**config.mk**
```make
export PLATFORM = ihp-sg13g2
export DESIGN_NAME = mem_access_stage
export DESIGN_NICKNAME = d
export VERILOG_FILES = /design/src/rtl/mem_stage_pkg.sv /design/src/rtl/mem_access_stage.sv
export SDC_FILE = /design/constraint.sdc
export NUM_CORES = 1
export LEC_CHECK = 0
export ABC_AREA = 1
export BUFFER_PORTS_ARGS = -buffer_cell sg13g2_buf_2
export CORE_UTILIZATION = 52
export DETAILED_ROUTE_END_ITERATION = 8
export PLACE_DENSITY = 0.89
export SYNTH_ARGS = -nofsm -noshare
export SYNTH_HDL_FRONTEND = slang
export SYNTH_SLANG_ARGS = --single-unit
```
**constraint.sdc**
```tcl
create_clock -name clk -period 1.1 [get_ports clk]
set_clock_uncertainty 0.1 [all_clocks]
set_input_delay 0.055 -clock clk [delete_from_list [all_inputs] [get_ports clk]]
set_output_delay 0.055 -clock clk [all_outputs]
set_load 0.005 [all_outputs]
```
**src/rtl/mem_stage_pkg.sv**
```systemverilog
`default_nettype none
// ============================================================================
// Module  : mem_stage_pkg
// Brief   : Op encodings, FSM states and data-memory geometry for the
//           memory-access stage and the data memory beside it.
// Revision: 1.0 - initial release
// ============================================================================
package mem_stage_pkg;

    localparam int DM_DW    = 16;
    localparam int DM_AW    = 16;
    localparam int DM_DEPTH = 16;
    localparam int DM_RW    = 3;

    typedef enum logic [1:0] {
        OP_PASS  = 2'b00,
        OP_LOAD  = 2'b01,
        OP_STORE = 2'b10,
        OP_RSVD  = 2'b11
    } op_e;

    typedef enum logic [1:0] {
        ST_IDLE      = 2'd0,
        ST_ISSUE     = 2'd1,
        ST_LOAD_WAIT = 2'd2
    } state_e;

    function automatic logic is_mem_op(input logic [1:0] op);
        return (op == OP_LOAD) || (op == OP_STORE);
    endfunction

endpackage
`default_nettype wire

```
**src/rtl/mem_access_stage.sv**
```systemverilog
`default_nettype none
// ============================================================================
// Module  : mem_access_stage
// Brief   : Pipeline memory-access stage: issues loads/stores to a
//           registered-read data memory and returns a registered result.
// Revision: 1.0 - initial release
// ============================================================================
module mem_access_stage
    import mem_stage_pkg::*;
#(
    parameter int DW    = DM_DW,
    parameter int AW    = DM_AW,
    parameter int DEPTH = DM_DEPTH,
    parameter int RW    = DM_RW
) (
    input  logic          clk,
    input  logic          rst,
    input  logic          in_valid,
    output logic          in_ready,
    input  logic [1:0]    in_op,
    input  logic [AW-1:0] in_addr,
    input  logic [DW-1:0] in_wdata,
    input  logic [DW-1:0] in_alu,
    input  logic [RW-1:0] in_rd,
    output logic          out_valid,
    input  logic          out_ready,
    output logic [DW-1:0] out_data,
    output logic [RW-1:0] out_rd,
    output logic          out_wen,
    output logic          out_fault,
    output logic          dm_we,
    output logic [AW-1:0] dm_addr,
    output logic [DW-1:0] dm_wdata,
    input  logic [DW-1:0] dm_rdata
);

    localparam logic [AW-1:0] C_DEPTH = AW'(DEPTH);

    state_e        r_state;
    state_e        w_next_state;
    op_e           r_req_op;
    logic [AW-1:0] r_req_addr;
    logic [DW-1:0] r_req_wdata;
    logic [DW-1:0] r_req_alu;
    logic [RW-1:0] r_req_rd;
    logic          r_req_fault;

    logic          r_out_valid;
    logic [DW-1:0] r_out_data;
    logic [RW-1:0] r_out_rd;
    logic          r_out_wen;
    logic          r_out_fault;

    logic          w_accept;
    logic          w_in_fault;
    logic          w_fill;
    logic [DW-1:0] w_fill_data;
    logic          w_fill_wen;
    logic          w_fill_fault;

    assign in_ready = (r_state == ST_IDLE) && (!r_out_valid || out_ready) && !rst;
    assign w_accept = in_valid && in_ready;

    // Full-width unsigned compare: out-of-range addresses never alias a word.
    assign w_in_fault = (is_mem_op(in_op) && (in_addr >= C_DEPTH)) || (in_op == OP_RSVD);

    always_comb begin
        w_next_state = r_state;
        w_fill       = 1'b0;
        w_fill_data  = '0;
        w_fill_wen   = 1'b0;
        w_fill_fault = 1'b0;
        case (r_state)
            ST_IDLE: begin
                if (w_accept) w_next_state = ST_ISSUE;
            end
            ST_ISSUE: begin
                if ((r_req_op == OP_LOAD) && !r_req_fault) begin
                    w_next_state = ST_LOAD_WAIT;
                end else begin
                    w_next_state = ST_IDLE;
                    w_fill       = 1'b1;
                    w_fill_fault = r_req_fault;
                    if (!r_req_fault && (r_req_op == OP_PASS)) begin
                        w_fill_data = r_req_alu;
                        w_fill_wen  = 1'b1;
                    end
                end
            end
            ST_LOAD_WAIT: begin
                // Memory registered the read at the end of ISSUE.
                w_next_state = ST_IDLE;
                w_fill       = 1'b1;
                w_fill_data  = dm_rdata;
                w_fill_wen   = 1'b1;
            end
            default: begin
                w_next_state = ST_IDLE;
            end
        endcase
    end

    always_ff @(posedge clk) begin
        if (rst) begin
            r_state     <= ST_IDLE;
            r_req_op    <= OP_PASS;
            r_req_addr  <= '0;
            r_req_wdata <= '0;
            r_req_alu   <= '0;
            r_req_rd    <= '0;
            r_req_fault <= 1'b0;
            r_out_valid <= 1'b0;
            r_out_data  <= '0;
            r_out_rd    <= '0;
            r_out_wen   <= 1'b0;
            r_out_fault <= 1'b0;
        end else begin
            r_state <= w_next_state;
            if (w_accept) begin
                r_req_op    <= op_e'(in_op);
                r_req_addr  <= in_addr;
                r_req_wdata <= in_wdata;
                r_req_alu   <= in_alu;
                r_req_rd    <= in_rd;
                r_req_fault <= w_in_fault;
            end
            if (w_fill) begin
                r_out_valid <= 1'b1;
                r_out_data  <= w_fill_data;
                r_out_rd    <= r_req_rd;
                r_out_wen   <= w_fill_wen;
                r_out_fault <= w_fill_fault;
            end else if (r_out_valid && out_ready) begin
                r_out_valid <= 1'b0;
            end
        end
    end

    // Write strobe gated by rst so a store caught in ISSUE by reset is dropped.
    assign dm_we    = (r_state == ST_ISSUE) && (r_req_op == OP_STORE) && !r_req_fault && !rst;
    assign dm_addr  = r_req_addr;
    assign dm_wdata = r_req_wdata;

    assign out_valid = r_out_valid;
    assign out_data  = r_out_data;
    assign out_rd    = r_out_rd;
    assign out_wen   = r_out_wen;
    assign out_fault = r_out_fault;

endmodule
`default_nettype wire
```
==> impl_metrics.toml, run 1 <==
[run_status]
status = "finished with violations"
violations = "max-fanout violations, negative setup slack"

[route]
dr.pass1.iters = 5
wl_per_cell_um = 25.86
drt-metal2-wl_um = 10600
drt_iter0_drc = 320
routed_wl_um = 18960
drcViolationCount = 0
dr_total_vias = 4021
post_drt_via_cell_ratio = 5.486
drtAntennaViolNets = 0
dr_wl_metal4_um = 1910
dr_wl_metal3_um = 6444

[synth]
synth_cells = 392
synth.top_cell.area_share_pct = 57.27
ys_seq_area_share_pct = 57.27
yosys.area.top_type = "dfrbpq_1"
synth_cell_types = 25
synth-warning-count = 1
ys_ff_latch = 78
synth_area_per_cell_um2 = 17.02
yosys-top-cells-area = "dfrbpq_1 57%, o21ai_1 8.2%, a21oi_1 7.3%"
netlist_area_um2 = 6672
ys.flop_type = "dfrbpq_1"

[layout]
final_common_cell = "buf_2"
final_cell_mix = "139 x buf_2, 78 x tiehi, 76 x dfrbpq_1"
antenna_cells = 0
drive_above_1_share_pct = 31.38
regArea_um2 = 3825
final_area_um2 = 10440
fillers = 386
fin_nets = 806
area_growth_pct = 56.46
final_core_util_pct = 84.42
multiInputGateArea_um2 = 2186

[hold_path]
hold_path_class = "in -> reg"

[global_route]
gr-total-overflow = 0
grt_pass1_wl_um = 27160
grt_pass1_vias = 3844
grt_max_degree = 17
antenna_found_initial = 0
grt_usage_pct = 11.39

[worst_setup_path]
path_class = "reg -> reg"
slowest_delay_ps = 200
critPathSlowestCell = "dfrbpq_2"
crit_chain = "buf_4, nor3_2, nand3_1, buf_4, buf_2, buf_2, a21oi_2"
cp.arrival_ps = 1270
cp-start-kind = "flop"
critPathCaptureType = "flop"
timing.critical_path.fanout_max = 8
cp.required_ps = 1210

[placement]
gp_congestion = 0.5610
dpl_cell_area_um2 = 8471
io_buffers = 128
dp_hpwl_um = 11640
place_ws_ps = -25.26

[floorplanning]
die_w_um = 148.3
taps = 0
io_pins = 129
core_area_um2 = 12370
row_count = 29
start_util_pct = 53.95
dieArea_um2 = 21980
die_height_um = 148.3

[clocking]
clkTransAtPathRegs_ps = 30
cts-root-buf = "buf_4"
htreeDepth = 4
cts_buffer_depth = 2
clkSinkCount = 78
insertion_delay_ps = 340
cts_buffers = 17
tritoncts = "done"

[sta]
fmax_mhz = 862.4
min_period_ps = 1160
drv_fanout = 1
slew_violations = 0
slew_headroom_pct = 91.01
tightest_slew_ps = 225.5
finalSetupViolCount = 35
rsz0062_at_grt = "yes"
worst_slack_ps = -59.57
hold_viol = 0
period_share_pct = 105.4

[power_and_ir_drop]
switchingPower_uw = 1191
share_comb_of_total_power_pct = 12.3
cellPowerDensity_nw_per_um2 = 649.7
p_leak_uw = 0.2279
clkPwrFrac_pct = 27.0
intPower_uw = 5590
pwr-share-seq_pct = 60.7
p_sw_share_pct = 17.56
peakVddDrop_uv = 6556

[job]
cap_violations = 0
-- cell families (layout without fill, tap and decap cells) --
| logic type | after synthesis | after routing | share of synthesized area (%) |
|---|---|---|---|
| AOI/OAI and AO/OA | 137 | 137 | 20.51 |
| buffers and inverters | 89 | 353 | 10.66 |
| DFF | 78 | 78 | 57.27 |
| other | 1 | 78 | 0.1088 |
| and+or+nand+nor | 87 | 87 | 11.45 |
-- metrics by stage --
step | setup TNS, ps | instances | hold WS, ps | total power [uW]
after detailed placement | -65.02 | 620 | 147.2 | 4701
after global placement | 0 | 620 | 136.7 | 4671
after global routing | -3500 | 733 | 66.04 | 6994
after CTS | -42.55 | 723 | 16.06 | 6702
final | -869.8 | 733 | 68.05 | 6782
after floorplan | 0 | 469 | 90.64 | 4443
-- power by group through the flow --
| stage | logic, uW | clock network (uW) | registers, uW |
|---|---|---|---|
| 4_1_cts | 733 | 1860 | 4110 |
| 2_1_floorplan | 311 | 0 | 4130 |
| 3_5_place_dp | 557 | 0 | 4140 |
| 5_1_grt | 901 | 1970 | 4120 |
| 6_report | 837 | 1830 | 4110 |
| 3_3_place_gp | 535 | 0 | 4140 |
-- worst paths after layout --
check / start / slack (ps) / cells past startpoint / to
worst min-delay path: rst / 70 / 5 / r_req_op[1]
worst max-delay path: r_state[0] / -60 / 7 / dm_addr[10]
worst max register to register: r_state[0] / -60 / 7 / dm_addr[10]
worst min register to register: dm_wdata[7] / 190 / 2 / dm_wdata[7]
-- synthesized netlist by cell type (5+ instances only) --
| master | count |
|---|---|
| dfrbpq_1 | 78 |
| inv_1 | 61 |
| o21ai_1 | 60 |
| a21oi_1 | 54 |
| nor2_1 | 26 |
| a21oi_2 | 23 |
| nand2_1 | 20 |
| nor2b_1 | 16 |
| nand2_2 | 8 |
| buf_1 | 7 |
| buf_4 | 7 |
| nor3_2 | 5 |
-- state kept, by name, indices dropped and copies added, names as in the netlist --
name and count:
out_valid 1, out_rd 3, r_req_rd 3, r_req_op 2, r_state 2, dm_wdata 16
dm_addr 16, r_req_fault 1, out_fault 1, out_wen 1, out_data 16, r_req_alu 16
-- what timing repair did --
item,in CTS,in global routing
gates resized for setup,9,33
endpoints found under the setup margin,9,64
setup buffers,11,14
hold endpoints to repair,72,0
pin swaps,2,17
cloned,0,0
hold buffers,73,0
-- final cells by class --
type,count,share of cell area [%]
multi-input combinational,224,20.95
tie,78,5.423
clock inverter,2,0.1043
sequential,78,36.64
timing repair buffer,268,29.38
inverter,66,3.755
clock buffer,17,3.755
-- worst max-delay path: cells and delay by family (launching register included) --
kind / cells / cell delay (ps)
compound gates: 1 / 90
simple gates: 2 / 180
buf+inv: 4 / 470
flops: 1 / 200
-- per-layer routing --
metal | up-vias | global-route usage, % | part of all wire [%]
Metal5 | - | 0 | 0.011
Metal3 | 257 | 13.84 | 34
Metal2 | 1826 | 33.04 | 56
Metal4 | 2 | 1.134 | 10
Metal1 | 1936 | - | -
No activity file was read; power rests on OpenSTA's default activity.
==> inputs of run 2 (changes only) <==
--- a/config.mk
+++ b/config.mk
@@ -5,11 +5,10 @@
 export SDC_FILE = /design/constraint.sdc
 export NUM_CORES = 1
 export LEC_CHECK = 0
-export ABC_AREA = 1
 export BUFFER_PORTS_ARGS = -buffer_cell sg13g2_buf_2
-export CORE_UTILIZATION = 52
+export CORE_UTILIZATION = 46
 export DETAILED_ROUTE_END_ITERATION = 8
-export PLACE_DENSITY = 0.89
+export PLACE_DENSITY = 0.85
 export SYNTH_ARGS = -nofsm -noshare
 export SYNTH_HDL_FRONTEND = slang
 export SYNTH_SLANG_ARGS = --single-unit
==> constraint.sdc (replaced) <==
create_clock -name clk -period 1.05 [get_ports clk]
set_clock_uncertainty 0.1 [all_clocks]
set_input_delay 0.0525 -clock clk [delete_from_list [all_inputs] [get_ports clk]]
set_output_delay 0.0525 -clock clk [all_outputs]
set_load 0.005 [all_outputs]
==> run 2 against run 1 <==
The flow still finishes with violations (max-fanout violations, negative setup slack). Sequential cell count did not move. Area after synthesis down 5.6%. Global-route usage down 0.071 points. Non-clock buffer count grew 1. Combinational power grew 16%. Highest routed layer unchanged. Via count increased by 5.1%. Die area up 5.1%. Power increased by 6.1%. Fmax fell by 1.7%. First-iteration DRC count increased by 78%. Final cell count down 5.0%. Hold slack worse by 15 ps. Largest power group unchanged.
==> impl_metrics.toml, run 2 <==
[route]
drtAntennaViolNets = 0
dr_total_vias = 4225
dr_wl_metal4_um = 2562
routed_wl_um = 22320
drt_iter0_drc = 570
dr_wl_metal3_um = 7850
dr.pass1.iters = 4
drcViolationCount = 0
drt-metal2-wl_um = 11850
post_drt_via_cell_ratio = 6.070
wl_per_cell_um = 32.06

[synth]
yosys-top-cells-area = "dfrbpq_1 61%, nand2_1 14%, a21oi_1 11%"
yosys.area.top_type = "dfrbpq_1"
synth_cells = 358
ys_seq_area_share_pct = 60.68
post-synth-top-count-cell = "nand2_1"
synth_area_per_cell_um2 = 17.59
synth-warning-count = 1
synth_cell_types = 28
ys_ff_latch = 78
netlist_area_um2 = 6298
synth.top_cell.area_share_pct = 60.68
synthTopCellsByCount = "120 x nand2_1, 78 x dfrbpq_1, 74 x a21oi_1"
ys.flop_type = "dfrbpq_1"

[power_and_ir_drop]
p_sw_share_pct = 18.27
cellPowerDensity_nw_per_um2 = 653.4
pwr-share-seq_pct = 59.0
peakVddDrop_uv = 13460
intPower_uw = 5882
fin_total_pwr_uw = 7198
share_comb_of_total_power_pct = 13.5
switchingPower_uw = 1315
p_leak_uw = 0.2670
clkPwrFrac_pct = 27.5

[worst_setup_path]
critPathSlowestCell = "dfrbpq_2"
cp-start-kind = "flop"
cp.required_ps = 1160
slowest_delay_ps = 200
crit_chain = "buf_1, xnor2_1, a21oi_2, buf_1, buf_2, o21ai_1, a21oi_1"
r2r_cells = 7
cp.arrival_ps = 1290
critPathCaptureType = "flop"
worstReg2RegEnd = "out_data[0]"
path_class = "reg -> reg"
path_common_cell = "buf_1"
r2r_slack_ps = -130
r2r_start = "r_state[0]"
timing.critical_path.fanout_max = 5

[placement]
io_buffers = 128
dpl_cell_area_um2 = 8381
gp_congestion = 0.5345
dp_hpwl_um = 12180
place_ws_ps = -116.0

[sta]
fmax_mhz = 848.1
hold_viol = 0
finalSetupTns_ps = -6267
slew_headroom_pct = 89.37
rsz0062_at_grt = "yes"
drv_fanout = 1
worst_slack_ps = -129.2
min_period_ps = 1179
slew_violations = 0
period_share_pct = 112.3
tightest_slew_ps = 266.6
finalSetupViolCount = 76

[hold_path]
hold_path_end = "out_data[3]"
hp-start = "rst"
whs_path_depth = 5
hold_path_class = "in -> reg"

[floorplanning]
dieArea_um2 = 23110
start_util_pct = 47.61
io_pins = 129
row_count = 30
die_height_um = 152.0
taps = 0
core_area_um2 = 13230
die_w_um = 152.0

[global_route]
grt_pass1_vias = 3899
grt_max_degree = 17
antenna_found_initial = 0
grt_pass1_wl_um = 29180
grt_usage_pct = 11.32
gr-total-overflow = 0

[clocking]
insertion_delay_ps = 330
cts-root-buf = "buf_4"
htreeDepth = 4
clkSinkCount = 78
cts_buffer_depth = 2
cts_buffers = 17
tritoncts = "done"
clkTransAtPathRegs_ps = 40

[layout]
fillers = 398
drive_above_1_share_pct = 42.10
final_cell_mix = "136 x buf_2, 78 x tiehi, 75 x dfrbpq_1"
antenna_cells = 0
final_common_cell = "buf_2"
final_area_um2 = 11020
area_growth_pct = 74.91
fin_nets = 769

[run_status]
status = "finished with violations"
violations = "max-fanout violations, negative setup slack"

[job]
cap_violations = 0
run 2: cell count changes after synthesis, sizes merged, moves of 7 or more:
cell	change
nand2	+92
inv	-63
o21ai	-49
nor2	-25
a22oi	+17
nor2b	-13
nor3	-7
run 2: layer usage:
layer | track usage, % | vias to the layer above | part of all wire [%]
Metal3 | 13.61 | 322 | 35
Metal2 | 32.66 | 2015 | 53
Metal4 | 1.630 | 8 | 11
Metal5 | 0 | - | 0.23
Metal1 | - | 1880 | -
run 2: how the worst max path moves through the flow:
stage	startpoint	end	slack (ps)	cells after the start
2_1_floorplan	r_state[0]	out_data[10]	10	6
3_3_place_gp	r_state[1]	dm_addr[11]	-30	8
3_5_place_dp	out_valid	dm_wdata[12]	-120	8
4_1_cts	r_state[0]	dm_we	-40	5
5_1_grt	r_state[0]	r_req_alu[11]	-180	9
6_report	r_state[0]	out_data[0]	-130	7
run 2: repair_timing:
| item | 4_1_cts | 5_1_grt |
|---|---|---|
| hold buffers | 72 | 1 |
| setup endpoints to repair | 63 | 74 |
| gates resized for setup | 21 | 135 |
| pin swaps | 2 | 32 |
| hold endpoints to repair | 71 | 1 |
| setup buffers | 3 | 7 |
run 2: final cells by class:
type | instances | area [um2] | area share (%)
inverter | 3 | 30.84 | 0.2800
tie | 78 | 566.1 | 5.139
clock buffer | 17 | 391.9 | 3.558
clock inverter | 2 | 10.89 | 0.09883
timing repair buffer | 269 | 3632 | 32.98
sequential | 78 | 3827 | 34.74
multi-input combinational | 249 | 2556 | 23.21
run 2: logic make-up (layout without fill, tap and decap cells):
kind of cell              after synthesis  in the layout  synth area share, %
other                                   1             78               0.1153
xor gates and xnor gates                1              1               0.2305
DFF                                    78             78                60.68
and+or+nand+nor                       143            143                17.72
buffers and inverters                  30            291                5.417
AOI/OAI and AO/OA                     105            105                15.84
run 2: metrics by stage:
| stage | hold WS, ps | util [%] | instances |
|---|---|---|---|
| final | 53.06 | 83.28 | 696 |
| after floorplan | 58.26 | - | 435 |
| after global routing | 64.75 | 83.28 | 696 |
| after global placement | 109.2 | 63.31 | 594 |
| after detailed placement | 112.7 | 63.36 | 595 |
| after CTS | -232.5 | 76.32 | 688 |
run 2: power by group through the flow:
stage	sequential (uW)	clock, uW	combinational (uW)
CTS	4240	1930	721
global route	4260	2090	1030
global placement	4270	0	508
floorplan	4260	0	240
detailed placement	4280	0	525
finish	4250	1980	969
run 2: critical path: cells and delay by family, from the launching register on:
family / cells / cell delay [ps]
compound gates: 3 / 310
flops: 1 / 200
xor+xnor: 1 / 130
buf+inv: 3 / 300
